**src/rtl/reg_xfer_pkg.sv**
```systemverilog
// Shared encodings for the register-transfer sequencer: opcodes, register map
// indices and FSM state codes.
package reg_xfer_pkg;

   localparam logic [1:0] OP_MOV  = 2'b00;
   localparam logic [1:0] OP_INC  = 2'b01;
   localparam logic [1:0] OP_DEC  = 2'b10;
   localparam logic [1:0] OP_SWAP = 2'b11;

   localparam int REG_ACC  = 0;
   localparam int REG_X    = 1;
   localparam int REG_Y    = 2;
   localparam int REG_FR   = 3;
   localparam int REG_SP   = 4;
   localparam int REG_PC   = 5;
   localparam int REG_LAST = 5;

   localparam int FR_W = 4;

   localparam logic [2:0] ST_IDLE = 3'd0;
   localparam logic [2:0] ST_ERR  = 3'd1;
   localparam logic [2:0] ST_RD1  = 3'd2;
   localparam logic [2:0] ST_RD2  = 3'd3;
   localparam logic [2:0] ST_WR1  = 3'd4;
   localparam logic [2:0] ST_WR2  = 3'd5;
   localparam logic [2:0] ST_FLG  = 3'd6;

endpackage

```
**src/rtl/reg_xfer_incdec.sv**
```systemverilog
// Combinational increment/decrement unit: result plus carry/borrow, negative
// and zero flags for the value read from the source register.
module reg_xfer_incdec
   import reg_xfer_pkg::*;
#(
   parameter int DW = 16
) (
   input  logic [1:0]    op,
   input  logic [DW-1:0] a,
   output logic [DW-1:0] result,
   output logic          c,
   output logic          n,
   output logic          z
);

   logic [DW:0] ext;

   // One extra bit on top captures the INC carry or the DEC borrow.
   always_comb begin
      ext = {1'b0, a};
      case (op)
         OP_INC:  ext = {1'b0, a} + (DW+1)'(1);
         OP_DEC:  ext = {1'b0, a} - (DW+1)'(1);
         default: ext = {1'b0, a};
      endcase
   end

   assign result = ext[DW-1:0];
   assign c      = ((op == OP_INC) || (op == OP_DEC)) && ext[DW];
   assign n      = result[DW-1];
   assign z      = (result == '0);

endmodule

```
**src/rtl/reg_xfer_ctrl.sv**
```systemverilog
// Register-transfer sequencer (MOV/INC/DEC/SWAP) driving the register file ports.
// Optional macro REGXFER_FLAGS_EN adds an FR flag-update state after INC/DEC.
module reg_xfer_ctrl
   import reg_xfer_pkg::*;
#(
   parameter int DW   = 16,
   parameter int SELW = 3
) (
   input  logic            clk,
   input  logic            rst,
   input  logic            cmd_valid,
   output logic            cmd_ready,
   input  logic [1:0]      cmd_op,
   input  logic [SELW-1:0] cmd_src,
   input  logic [SELW-1:0] cmd_dst,
   output logic [SELW-1:0] rf_s_out,
   output logic            rf_out_en,
   input  logic [DW-1:0]   rf_d_out,
   output logic [SELW-1:0] rf_s_in,
   output logic [DW-1:0]   rf_d_in,
   output logic            rf_write_en,
   output logic            done,
   output logic            err
);

   localparam logic [SELW-1:0] LAST_SEL = SELW'(REG_LAST);
   localparam logic [SELW-1:0] FR_SEL   = SELW'(REG_FR);

   logic [2:0]      state_q, state_d;
   logic [1:0]      op_q, op_d;
   logic [SELW-1:0] src_q, src_d;
   logic [SELW-1:0] dst_q, dst_d;
   logic [DW-1:0]   tmp_a_q, tmp_a_d;
   logic [DW-1:0]   tmp_b_q, tmp_b_d;

   logic [DW-1:0]   result;
   logic            flag_c, flag_n, flag_z;
   logic            flg_needed;

   // FR is only FR_W bits wide; anything written there is trimmed here.
   function automatic logic [DW-1:0] fr_trim(input logic [DW-1:0] v,
                                             input logic [SELW-1:0] sel);
      fr_trim = (sel == FR_SEL) ? {{(DW-FR_W){1'b0}}, v[FR_W-1:0]} : v;
   endfunction

   reg_xfer_incdec #(.DW(DW)) u_incdec (
      .op     (op_q),
      .a      (tmp_a_q),
      .result (result),
      .c      (flag_c),
      .n      (flag_n),
      .z      (flag_z)
   );

`ifdef REGXFER_FLAGS_EN
   assign flg_needed = ((op_q == OP_INC) || (op_q == OP_DEC)) && (dst_q != FR_SEL);
`else
   logic unused_flags;
   assign flg_needed   = 1'b0;
   assign unused_flags = ^{flag_c, flag_n, flag_z};
`endif

   always_comb begin
      state_d = state_q;
      op_d    = op_q;
      src_d   = src_q;
      dst_d   = dst_q;
      tmp_a_d = tmp_a_q;
      tmp_b_d = tmp_b_q;
      case (state_q)
         ST_IDLE: begin
            if (cmd_valid) begin
               op_d    = cmd_op;
               src_d   = cmd_src;
               dst_d   = cmd_dst;
               state_d = ((cmd_src > LAST_SEL) || (cmd_dst > LAST_SEL)) ? ST_ERR : ST_RD1;
            end
         end
         ST_RD1: begin
            tmp_a_d = rf_d_out;
            state_d = (op_q == OP_SWAP) ? ST_RD2 : ST_WR1;
         end
         ST_RD2: begin
            tmp_b_d = rf_d_out;
            state_d = ST_WR1;
         end
         ST_WR1: begin
            if (op_q == OP_SWAP)
               state_d = ST_WR2;
            else if (flg_needed)
               state_d = ST_FLG;
            else
               state_d = ST_IDLE;
         end
         default: state_d = ST_IDLE;
      endcase
   end

   // Moore outputs: everything below depends on registered state only.
   always_comb begin
      cmd_ready   = (state_q == ST_IDLE);
      rf_out_en   = (state_q == ST_RD1) || (state_q == ST_RD2);
      rf_write_en = (state_q == ST_WR1) || (state_q == ST_WR2) || (state_q == ST_FLG);
      err         = (state_q == ST_ERR);
      done        = 1'b0;
      rf_s_out    = '0;
      rf_s_in     = '0;
      rf_d_in     = '0;
      case (state_q)
         ST_RD1: rf_s_out = src_q;
         ST_RD2: rf_s_out = dst_q;
         ST_WR1: begin
            rf_s_in = dst_q;
            rf_d_in = fr_trim(result, dst_q);
            done    = (op_q != OP_SWAP) && !flg_needed;
         end
         ST_WR2: begin
            rf_s_in = src_q;
            rf_d_in = fr_trim(tmp_b_q, src_q);
            done    = 1'b1;
         end
         ST_FLG: begin
            rf_s_in = FR_SEL;
            rf_d_in = {{(DW-3){1'b0}}, flag_c, flag_n, flag_z};
            done    = 1'b1;
         end
         default: ;
      endcase
   end

   always_ff @(posedge clk or posedge rst) begin
      if (rst) begin
         state_q <= ST_IDLE;
         op_q    <= '0;
         src_q   <= '0;
         dst_q   <= '0;
         tmp_a_q <= '0;
         tmp_b_q <= '0;
      end else begin
         state_q <= state_d;
         op_q    <= op_d;
         src_q   <= src_d;
         dst_q   <= dst_d;
         tmp_a_q <= tmp_a_d;
         tmp_b_q <= tmp_b_d;
      end
   end

endmodule

```
**config.mk**
```make
export PLATFORM = asap7
export DESIGN_NAME = reg_xfer_ctrl
export DESIGN_NICKNAME = d
export VERILOG_FILES = /design/src/rtl/reg_xfer_pkg.sv /design/src/rtl/reg_xfer_incdec.sv /design/src/rtl/reg_xfer_ctrl.sv
export SDC_FILE = /design/constraint.sdc
export NUM_CORES = 1
export LEC_CHECK = 0
export BUFFER_PORTS_ARGS = -buffer_cell BUFx2_ASAP7_75t_R
export CORE_MARGIN = 1
export CORE_UTILIZATION = 33
export CORNER = TC
export CTS_BUF_LIST = BUFx16f_ASAP7_75t_R
export DETAILED_ROUTE_END_ITERATION = 10
export PLACE_DENSITY = 0.62
export REMOVE_ABC_BUFFERS = 1
export SLEW_MARGIN = 20
export SYNTH_ARGS = -nofsm -noshare
export SYNTH_HDL_FRONTEND = slang
export SYNTH_SLANG_ARGS = --single-unit
```
**constraint.sdc**
```tcl
# times in ps, capacitances in fF
create_clock -name clk -period 655 [get_ports clk]
set_clock_uncertainty 15 [all_clocks]
set_input_delay 32.75 -clock clk [delete_from_list [all_inputs] [get_ports clk]]
set_output_delay 32.75 -clock clk [all_outputs]
set_load 3 [all_outputs]
```
; ---- Yosys cells after proc, flatten, opt, wreduce, memory -nomap -nowiden
; Index checks and enable logic that the tools add are counted.
[word_totals]
ff_bits = 43
input_bits = 27
out_inout_bits = 27
wordCells = 45
[classes]
addsub = 2
magnitude_cmp = 2
n_eq_ne = 13
n_mux = 12
n_reduce_logical = 10
[ops]
columns = op, n
row1 = one-hot mux 16 bit (3 select lines), 1
row2 = one-hot mux 17 bit (2 select lines), 1
row3 = 2-to-1 mux 16 bit, 2
row4 = adder 16 x 1 -> 17 bit (second input constant), 1
row5 = subtractor 16 x 1 -> 17 bit (second input constant), 1
row6 = zero test 16 bit, 1
row7 = == test 3 x 2 -> 1 bit (second input constant), 4
row8 = one-hot mux 3 bit (4 select lines), 1
row9 = == test 3 bit (second input constant), 3
row10 = 2-to-1 mux 3 bit, 3
row11 = one-hot mux 3 bit (3 select lines), 1
row12 = > comparator 3 bit (second input constant), 2
row13 = one-hot mux 3 bit (2 select lines), 1
row14 = logical OR 1 bit, 5
row15 = == test 2 bit (second input constant), 2
row16 = != test 2 bit (second input constant), 2
row17 = == test 3 x 1 -> 1 bit (second input constant), 1
row18 = zero test 3 bit, 1
row19 = == test 2 x 1 -> 1 bit (second input constant), 1
row20 = 2-to-1 mux 2 bit, 1
row21 = one-hot mux 1 bit (2 select lines), 1
row22 = AND reduction 2 bit, 1
row23 = OR reduction 2 bit, 1
row24 = logical AND 1 bit, 1

; ---- Depth between registers and ports, before layout
; Gate-level depths: netlist of the first run.
[depth]
ltp_word = 5
ltp_mapped = 12
depth_no_buf = 12

; ---- Modules after synthesis
; From an unflattened synthesis of the first run, not the netlist that was laid out.
[hier_totals]
cells_unflattened = 401
hier_area_um2 = 50.111
[modules_own_cells]
columns = mod, instances, cells_each, area_each_um2
row1 = reg_xfer_ctrl, 1, 248, 34.278
row2 = reg_xfer_incdec, 1, 153, 15.834

; ---- Worst setup path after synthesis of the first run
; OpenSTA, ideal clock, no wires.
[synth_path]
path_kind = register to output
from = register op_q[1]
to = output rf_d_in[0]
arrival_time_ps = 443.4
t_required_ps = 607.2
path_slack_ps = 163.9
path_stages_with_launch = 13
n_path_buf = 0
cell_sequence = DFFASRHQNx1 INVx2 NAND2x2 INVx2 FAx1 AND4x1 OR3x1 AO22x1 OA33x2 AO32x1 XOR2x2 AND5x1 AO21x2
[synth_between]
elab_chain_len = 4
elab_cells_between_ends = 6
classes_between = eq/ne: 2 / mux: 3 / reduce/logical: 1
[synth_rtl]
columns = element, line
row1 = "start, declared", reg_xfer_ctrl.sv:30  ; logic [1:0] op_q, op_d;
row2 = "start signal, assigned", reg_xfer_ctrl.sv:141  ; op_q <= op_d;
row3 = == test 2 bit / == test 2 x 1 -> 1 bit (equally long branches), reg_xfer_incdec.sv:21  ; case (op)
row4 = one-hot mux 17 bit (2 select lines) *, reg_xfer_incdec.sv:21
row5 = zero test 16 bit / 2-to-1 mux 16 bit (equally long branches), "reg_xfer_incdec.sv:31, reg_xfer_ctrl.sv:43"
row6 = one-hot mux 16 bit (3 select lines) *, reg_xfer_ctrl.sv:109  ; case (state_q)
row7 = "end, declared", reg_xfer_ctrl.sv:20  ; output logic [DW-1:0] rf_d_in,
; Mark *: on every way between the ends. The rest lies on a longest branch, timed or not.

; ---- Final worst setup path of the first run
; Same ends and word-level chain as after synthesis.

==> results of run 1 <==
## routing by layer
layer  part of all wire  vias up
M7                    0        -
M5                0.031        0
M4                0.088       30
M3                 0.49      235
M1                    -     1491
M6                    0        0
M2                 0.39     2204
## logic make-up after synthesis
| logic type | after synthesis | synth area share |
|---|---|---|
| AOI/OAI and AO/OA | 128 | 0.290 |
| xor gates and xnor gates | 14 | 0.0441 |
| adders and majority gates | 1 | 0.00398 |
| buffers and inverters | 59 | 0.0796 |
| DFF | 43 | 0.318 |
| other | 1 | 0.000853 |
| and+or+nand+nor | 143 | 0.263 |
## area by class of cell
class / count / area (sq um) / share of cell area
Tie cell: 43 / 1.88 / 0.0317
Clock inverter: 2 / 0.117 / 0.00197
Clock buffer: 5 / 1.60 / 0.0271
Tap cell: 90 / 2.62 / 0.0443
Timing Repair Buffer: 66 / 4.88 / 0.0824
Sequential cell: 43 / 16.3 / 0.275
Multi-Input combinational cell: 286 / 30.8 / 0.520
Inverter: 22 / 1.04 / 0.0175
## registers in the layout, summed over array words and instances (netlist names)
| name | flops |
|---|---|
| tmp_a_q | 16 |
| dst_q | 3 |
| state_q | 3 |
| op_q | 2 |
| src_q | 3 |
| tmp_b_q | 16 |
## cells in the mapped netlist, drive strengths merged, types with 5 or more instances
library cell,n,area (sq um)
AO21,19,1.68
INV,22,1.02
AND3,9,0.787
NAND2,49,4.40
OAI22,18,2.62
OR2,7,0.612
NOR2,12,1.05
OA211,8,0.933
DFFASRHQN,43,16.3
OA21,58,5.92
AND4,13,1.33
OR3,19,1.66
AND5,5,0.583
AOI21,6,0.700
AND2,11,0.962
BUF,37,3.06
OR4,11,1.12
XNOR2,12,1.94
## repair_timing
item,in CTS,in global routing
hold endpoints to repair,3,5
resized for setup,0,1
setup buffers,0,0
endpoints found under the setup margin,0,1
hold buffers,3,5
## power breakdown
part           total [mW]  leakage, nW  switching [mW]  internal (mW)
clock              0.0844         2.66          0.0309         0.0535
combinational       0.396         32.1           0.201          0.195
sequential          0.215         7.96          0.0764          0.138
## metrics by stage
step,cells,utilization,setup slack (ps),instance area [sq um]
floorplan,394,-,52.4,50.0
global placement,542,0.377,72.3,57.0
detailed placement,542,0.377,64.0,57.0
CTS,552,0.390,16.6,58.9
global route,557,0.393,2.74,59.3
finish,557,0.393,22.8,59.3
## worst paths after layout
path | slack [ps] | cells after the start | from | end
worst max-delay path | 23 | 13 | op_q[1]$_DFFE_PP0P_ | rf_d_in[0]
worst min-delay path | 2 | 2 | rf_d_out[1] | tmp_b_q[1]$_DFFE_PP0P_
worst max register to register | 260 | 5 | state_q[0]$_DFFE_PP0P_ | tmp_a_q[10]$_DFFE_PP0P_
worst min register to register | 59 | 2 | tmp_b_q[1]$_DFFE_PP0P_ | tmp_b_q[1]$_DFFE_PP0P_
max in group asynchronous | 570 | 3 | rst | tmp_b_q[4]$_DFFE_PP0P_
min in group asynchronous | 19 | 3 | rst | src_q[0]$_DFFE_PP0P_
==> results.cfg, run 1 <==
[yosys]
ys_dominant_reg_cell = DFFASRHQNx1
syn_area_sq_um = 51.3
async_reset_ff_frac = 1.00
synth_cell_types = 41
yosysWarnings = 1
synth_seq_cells = 43
yosysSeqAreaShare = 0.318
synthCells = 389
synth.avg_cell_area_sq_um = 0.132

[route]
viasPerCell = 7.11
wl_m2_um = 456
wl_per_cell_um = 2.10
wl_m4_um = 103
dr_wl_m3_um = 571
drtPass1Iterations = 4
drt_iter0_drc = 119
antenna_left = 0
route.detailed.drc = 0
routed_wl_um = 1170
vias = 3960

[setup_path]
cp-end-kind = output pin
cp_num_buf_inv = 3
cp.arrival_ps = 584
cp.required_ps = 607
critPathMaxFanout = 22
slowest_stage = DFFASRHQNx1
critPathKind = register to output pin
crit_path_start_kind = register
slowest_delay_ps = 63
crit_chain = INVx2 -> NAND2x2 -> INVx3 -> FAx1 -> AND4x1 -> OR3x1 -> AO22x1 -> OA33x2 -> AO32x1 -> XOR2x2 -> AND5x1 -> AO21x2 -> BUFx2
crit_family = simple AND/OR/NAND/NOR gates

[global_routing]
grt_use_total = 0.0688
grtUsagem3 = 0.133
grt_pass1_vias = 3678
grt_most_used_layer = M2
grt_start_max_net_pins = 44
use_m4 = 0.0255
grt.m2_usage = 0.159
grt_pass1_wl_um = 1860
grt_overflow_total = 0

[sta]
holdWs_ps = 2.05
rsz0062_at_grt = no
min_period_ps = 632
max_freq_mhz = 1580
fin_crit_sh = 0.965
relSlewSlack = 0.462
slew_viol_final = 0
finalHoldViolations = 0
finalSetupTns_ps = 0
tightest_slew_ps = 172
finalSetupViolations = 0

[run]
max_cap_violations = 0

[final_layout]
layout_commonest_cell = BUFx2
layout.nets = 495
fillerInstances = 740
mostFrequentLayoutCells = BUFx2 (61), OA21x2 (58), NAND2x1 (47)
synthToLayoutAreaGrowth_pct = 15.6
diodes = 0
drive_gt1_frac = 0.392

[cts]
clock_latency_ps = 42
cts_max_path_buffers = 2
cts_tree = done
numCtsBuffers = 5
numClockSinks = 43
clk_pin_slew_ps = 11
clock-root-buffer = BUFx16f
h-tree-depth = 2

[power_and_ir_drop]
fin_total_pwr_mw = 0.695
power_leakage_nw = 42.7
ir_drop_mv = 2.50
power.density_mw_per_mm2 = 11700

[floorplan]
die_w_um = 14.5
dieArea_sq_um = 209
core.rowCount = 45
boundaryPins = 54
coreArea_sq_um = 151
die_y_um = 14.5
start_util = 0.340

[placed_design]
portBuffers = 53
dp_hpwl_um = 852
gp_congestion = 0.581

[worst_hold_path]
holdCritPathClass = input pin to register

[outcome]
status = complete, no violations
(Power assumes the default switching activity.)
==> run 2, diff against run 1 <==
- CORE_UTILIZATION: 33 -> 55
- PLACE_DENSITY: 0.62 -> 0.88
==> results.cfg, run 2 (same netlist as run 1, synthesis figures left out) <==
[outcome]
status = complete, no violations

[cts]
cts_tree = done
clock-root-buffer = BUFx16f
clk_pin_slew_ps = 11
h-tree-depth = 2
numCtsBuffers = 5
clock_latency_ps = 41
ctsResizeCount = 0
cts_max_path_buffers = 2
numClockSinks = 43

[final_layout]
multi_input_area_sq_um = 30.8
layout.nets = 491
seqCellArea_sq_um = 16.3
synthToLayoutAreaGrowth_pct = 14.0
final_cell_area_sq_um = 58.4
largestRegisters = tmp_a_q: 16 flops, tmp_b_q: 16 flops
drive_gt1_frac = 0.386
layout_commonest_cell = OA21x2
fillerInstances = 477
mostFrequentLayoutCells = OA21x2 (58), BUFx2 (57), NAND2x1 (47)
diodes = 0

[run]
max_cap_violations = 0

[sta]
relSlewSlack = 0.465
slew_viol_final = 0
max_freq_mhz = 1550
finalSetupTns_ps = 0
min_period_ps = 646
finalSetupViolations = 0
tightest_slew_ps = 171
rsz0062_at_grt = no
fin_crit_sh = 0.986
finalHoldViolations = 0

[floorplan]
core.rowCount = 35
coreArea_sq_um = 90.8
dieArea_sq_um = 136
die_y_um = 11.7
boundaryPins = 54
start_util = 0.564
die_w_um = 11.7

[placed_design]
dp_hpwl_um = 793
portBuffers = 53
place_area_sq_um = 56.4
gp_congestion = 0.618

[global_routing]
grt_start_max_net_pins = 44
grt_pass1_wl_um = 1750
grt_pass1_vias = 3718
grt_overflow_total = 0
grt_use_total = 0.0977

[route]
viasPerCell = 7.72
antenna_left = 0
wl_m2_um = 356
wl_m4_um = 163
routed_wl_um = 1100
route.detailed.drc = 0
drtPass1Iterations = 4
drt_iter0_drc = 130
wl_per_cell_um = 2.06
dr_wl_m3_um = 550
vias = 4122

[setup_path]
crit_path_start_kind = register
cp.arrival_ps = 598
cp.required_ps = 607
critPathKind = register to output pin
cp-end-kind = output pin
critPathMaxFanout = 22

[power_and_ir_drop]
ir_drop_mv = 3.89
power.density_mw_per_mm2 = 11900
power_leakage_nw = 42.4

[worst_hold_path]
holdCritPathClass = input pin to register
==> run 2: where the power goes <==
| group | switching (mW) | internal (mW) |
|---|---|---|
| Clock | 0.0302 | 0.0536 |
| Sequential | 0.0769 | 0.138 |
| Combinational | 0.203 | 0.194 |
==> run 2: final timing paths <==
path | from | to | slack (ps) | cells after the start
hold reg to reg | tmp_b_q[1]$_DFFE_PP0P_ | tmp_b_q[1]$_DFFE_PP0P_ | 58 | 2
setup / recovery | op_q[1]$_DFFE_PP0P_ | rf_d_in[0] | 9 | 13
setup reg to reg | state_q[0]$_DFFE_PP0P_ | state_q[0]$_DFFE_PP0P_ | 270 | 6
hold / removal | cmd_op[1] | op_q[1]$_DFFE_PP0P_ | 2 | 2
max in group asynchronous | rst | tmp_a_q[14]$_DFFE_PP0P_ | 567 | 3
min in group asynchronous | rst | tmp_b_q[3]$_DFFE_PP0P_ | 15 | 3
==> run 2: through the flow <==
step / hold WS (ps) / std cells / power (mW) / utilization / setup slack, ps
after floorplan: 28.4 / 394 / 0.541 / - / 52.4
after global placement: 45.0 / 522 / 0.601 / 0.621 / 78.7
after detailed placement: 45.0 / 522 / 0.606 / 0.621 / 68.6
after CTS: 0.117 / 530 / 0.692 / 0.640 / 20.6
after global routing: 0.182 / 534 / 0.717 / 0.643 / 1.62
final: 1.65 / 534 / 0.696 / 0.643 / 9.27
==> run 2: layer usage <==
metal,up-vias,track usage,part of all wire
M7,-,0,0
M6,0,0,0
M5,0,0.0208,0.026
M4,34,0.0325,0.15
M3,373,0.203,0.50
M2,2231,0.219,0.32
M1,1484,-,-
==> run 2: final cells by class <==
cell class | instances | share of cell area
Clock buffer | 5 | 0.0275
Timing Repair Buffer | 62 | 0.0786
Tie cell | 43 | 0.0322
Tap cell | 70 | 0.0349
Sequential cell | 43 | 0.279
Clock inverter | 3 | 0.00250
Multi-Input combinational cell | 286 | 0.528
Inverter | 22 | 0.0175
==> run 2: worst max-delay path: stages (launching register included) <==
cell	delay, ps
DFFASRHQNx1	63
INVx2	42
NAND2x2	44
INVx2	47
FAx1	51
AND4x1	37
OR3x1	36
AO22x1	29
OA33x2	44
AO32x1	35
XOR2x2	37
AND5x1	38
AO21x2	23
BUFx2	22
==> run 2: timing repair <==
action                    4_1_cts  5_1_grt
setup buffers                   0        0
hold endpoints to repair        0        4
hold buffers                    0        4
==> run 3, diff against run 2 <==
- CORE_ASPECT_RATIO: unset -> 1.2
==> results.cfg, run 3 (same netlist as run 1, synthesis figures left out) <==
[power_and_ir_drop]
power_leakage_nw = 42.2
power.density_mw_per_mm2 = 11900
ir_drop_mv = 3.51

[final_layout]
diodes = 0
mostFrequentLayoutCells = OA21x2 (58), BUFx2 (55), NAND2x1 (47)
drive_gt1_frac = 0.383
multi_input_area_sq_um = 30.8
layout.nets = 489
synthToLayoutAreaGrowth_pct = 14.0
final_cell_area_sq_um = 58.5
fillerInstances = 452
layout_commonest_cell = OA21x2
seqCellArea_sq_um = 16.3
largestRegisters = tmp_a_q: 16 flops, tmp_b_q: 16 flops

[route]
viasPerCell = 7.44
wl_per_cell_um = 1.97
dr_wl_m3_um = 556
wl_m4_um = 118
route.detailed.drc = 0
wl_m2_um = 339
routed_wl_um = 1060
antenna_left = 0
drt_iter0_drc = 76
vias = 4005
drtPass1Iterations = 4

[outcome]
status = complete, no violations

[sta]
max_freq_mhz = 1580
rsz0062_at_grt = no
tightest_slew_ps = 170
min_period_ps = 634
relSlewSlack = 0.469
finalSetupViolations = 0
finalHoldViolations = 0
slew_viol_final = 0
fin_crit_sh = 0.967
finalSetupTns_ps = 0

[setup_path]
cp.required_ps = 607
critPathKind = register to output pin
crit_path_start_kind = register
cp-end-kind = output pin
cp.arrival_ps = 586
critPathMaxFanout = 22

[floorplan]
coreArea_sq_um = 89.8
die_y_um = 12.6
boundaryPins = 54
die_w_um = 10.8
core.rowCount = 38
start_util = 0.571
dieArea_sq_um = 136

[cts]
clk_pin_slew_ps = 12
numCtsBuffers = 5
cts_max_path_buffers = 2
clock_latency_ps = 41
numClockSinks = 43
ctsResizeCount = 0
hold_buffers = 0
h-tree-depth = 2
cts_tree = done
post_cts.repair.setup_buffers = 0
clock-root-buffer = BUFx16f

[global_routing]
grt_pass1_wl_um = 1730
grt_overflow_total = 0
grt_use_total = 0.0968
grt_start_max_net_pins = 44
grt_pass1_vias = 3625

[placed_design]
portBuffers = 53
place_area_sq_um = 56.6
dp_hpwl_um = 783
gp_congestion = 0.621

[run]
max_cap_violations = 0

[worst_hold_path]
holdCritPathClass = input pin to register
run 3: cell types whose count changed in the layout (fill, tap and decap cells not counted), sizes merged:
cell,delta
BUF,-2
run 3: report_power, final:
group          total (mW)  switching (mW)  internal, mW  leakage (nW)
Combinational       0.395           0.200         0.194          31.6
Sequential          0.215          0.0767         0.138          7.96
Clock              0.0838          0.0302        0.0536          2.66
Total               0.693           0.307         0.386          42.2
run 3: path summary, 6_finish.rpt:
| path | startpoint | endpoint | slack, ps | cells past startpoint |
|---|---|---|---|---|
| hold / removal | cmd_op[0] | op_q[0]$_DFFE_PP0P_ | 0.6 | 2 |
| min in group asynchronous | rst | tmp_b_q[4]$_DFFE_PP0P_ | 19 | 3 |
| setup reg to reg | state_q[0]$_DFFE_PP0P_ | state_q[0]$_DFFE_PP0P_ | 264 | 6 |
| hold reg to reg | tmp_b_q[1]$_DFFE_PP0P_ | tmp_b_q[1]$_DFFE_PP0P_ | 58 | 2 |
| setup / recovery | op_q[1]$_DFFE_PP0P_ | rf_d_in[0] | 21 | 13 |
| max in group asynchronous | rst | tmp_b_q[15]$_DFFE_PP0P_ | 570 | 3 |
run 3: metrics by stage:
stage / util / hold slack, ps / setup WS (ps) / power [mW] / cells
6_report: 0.651 / 0.594 / 21.5 / 0.693 / 538
5_1_grt: 0.651 / 0.144 / 8.55 / 0.715 / 538
4_1_cts: 0.650 / 0.831 / 26.2 / 0.690 / 536
3_5_place_dp: 0.630 / 45.0 / 72.2 / 0.605 / 528
3_3_place_gp: 0.630 / 44.9 / 81.8 / 0.600 / 528
2_1_floorplan: - / 28.4 / 52.4 / 0.541 / 394
run 3: final cells by class:
class,count,share of cell area
multi-input combinational,286,0.528
sequential,43,0.279
timing repair buffer,60,0.0761
tap,76,0.0379
tie,43,0.0322
clock buffer,5,0.0274
inverter,22,0.0175
clock inverter,3,0.00249
run 3: routing by layer:
metal | vias to the layer above | GRT usage | part of all wire
M4 | 59 | 0.0223 | 0.11
M6 | 0 | 0 | 0
M1 | 1480 | - | -
M3 | 321 | 0.205 | 0.53
M5 | 0 | 0.0290 | 0.041
M2 | 2145 | 0.213 | 0.32
M7 | - | 0 | 0
run 3: worst max-delay path: stages, from the launching register on:
cell and delay [ps]:
DFFASRHQNx1 64, INVx2 42, NAND2x2 45, INVx2 45, FAx1 51, AND4x1 37, OR3x1 35, AO22x1 28
OA33x2 44, AO32x1 34, XOR2x2 37, AND5x1 36, AO21x2 21, BUFx2 22
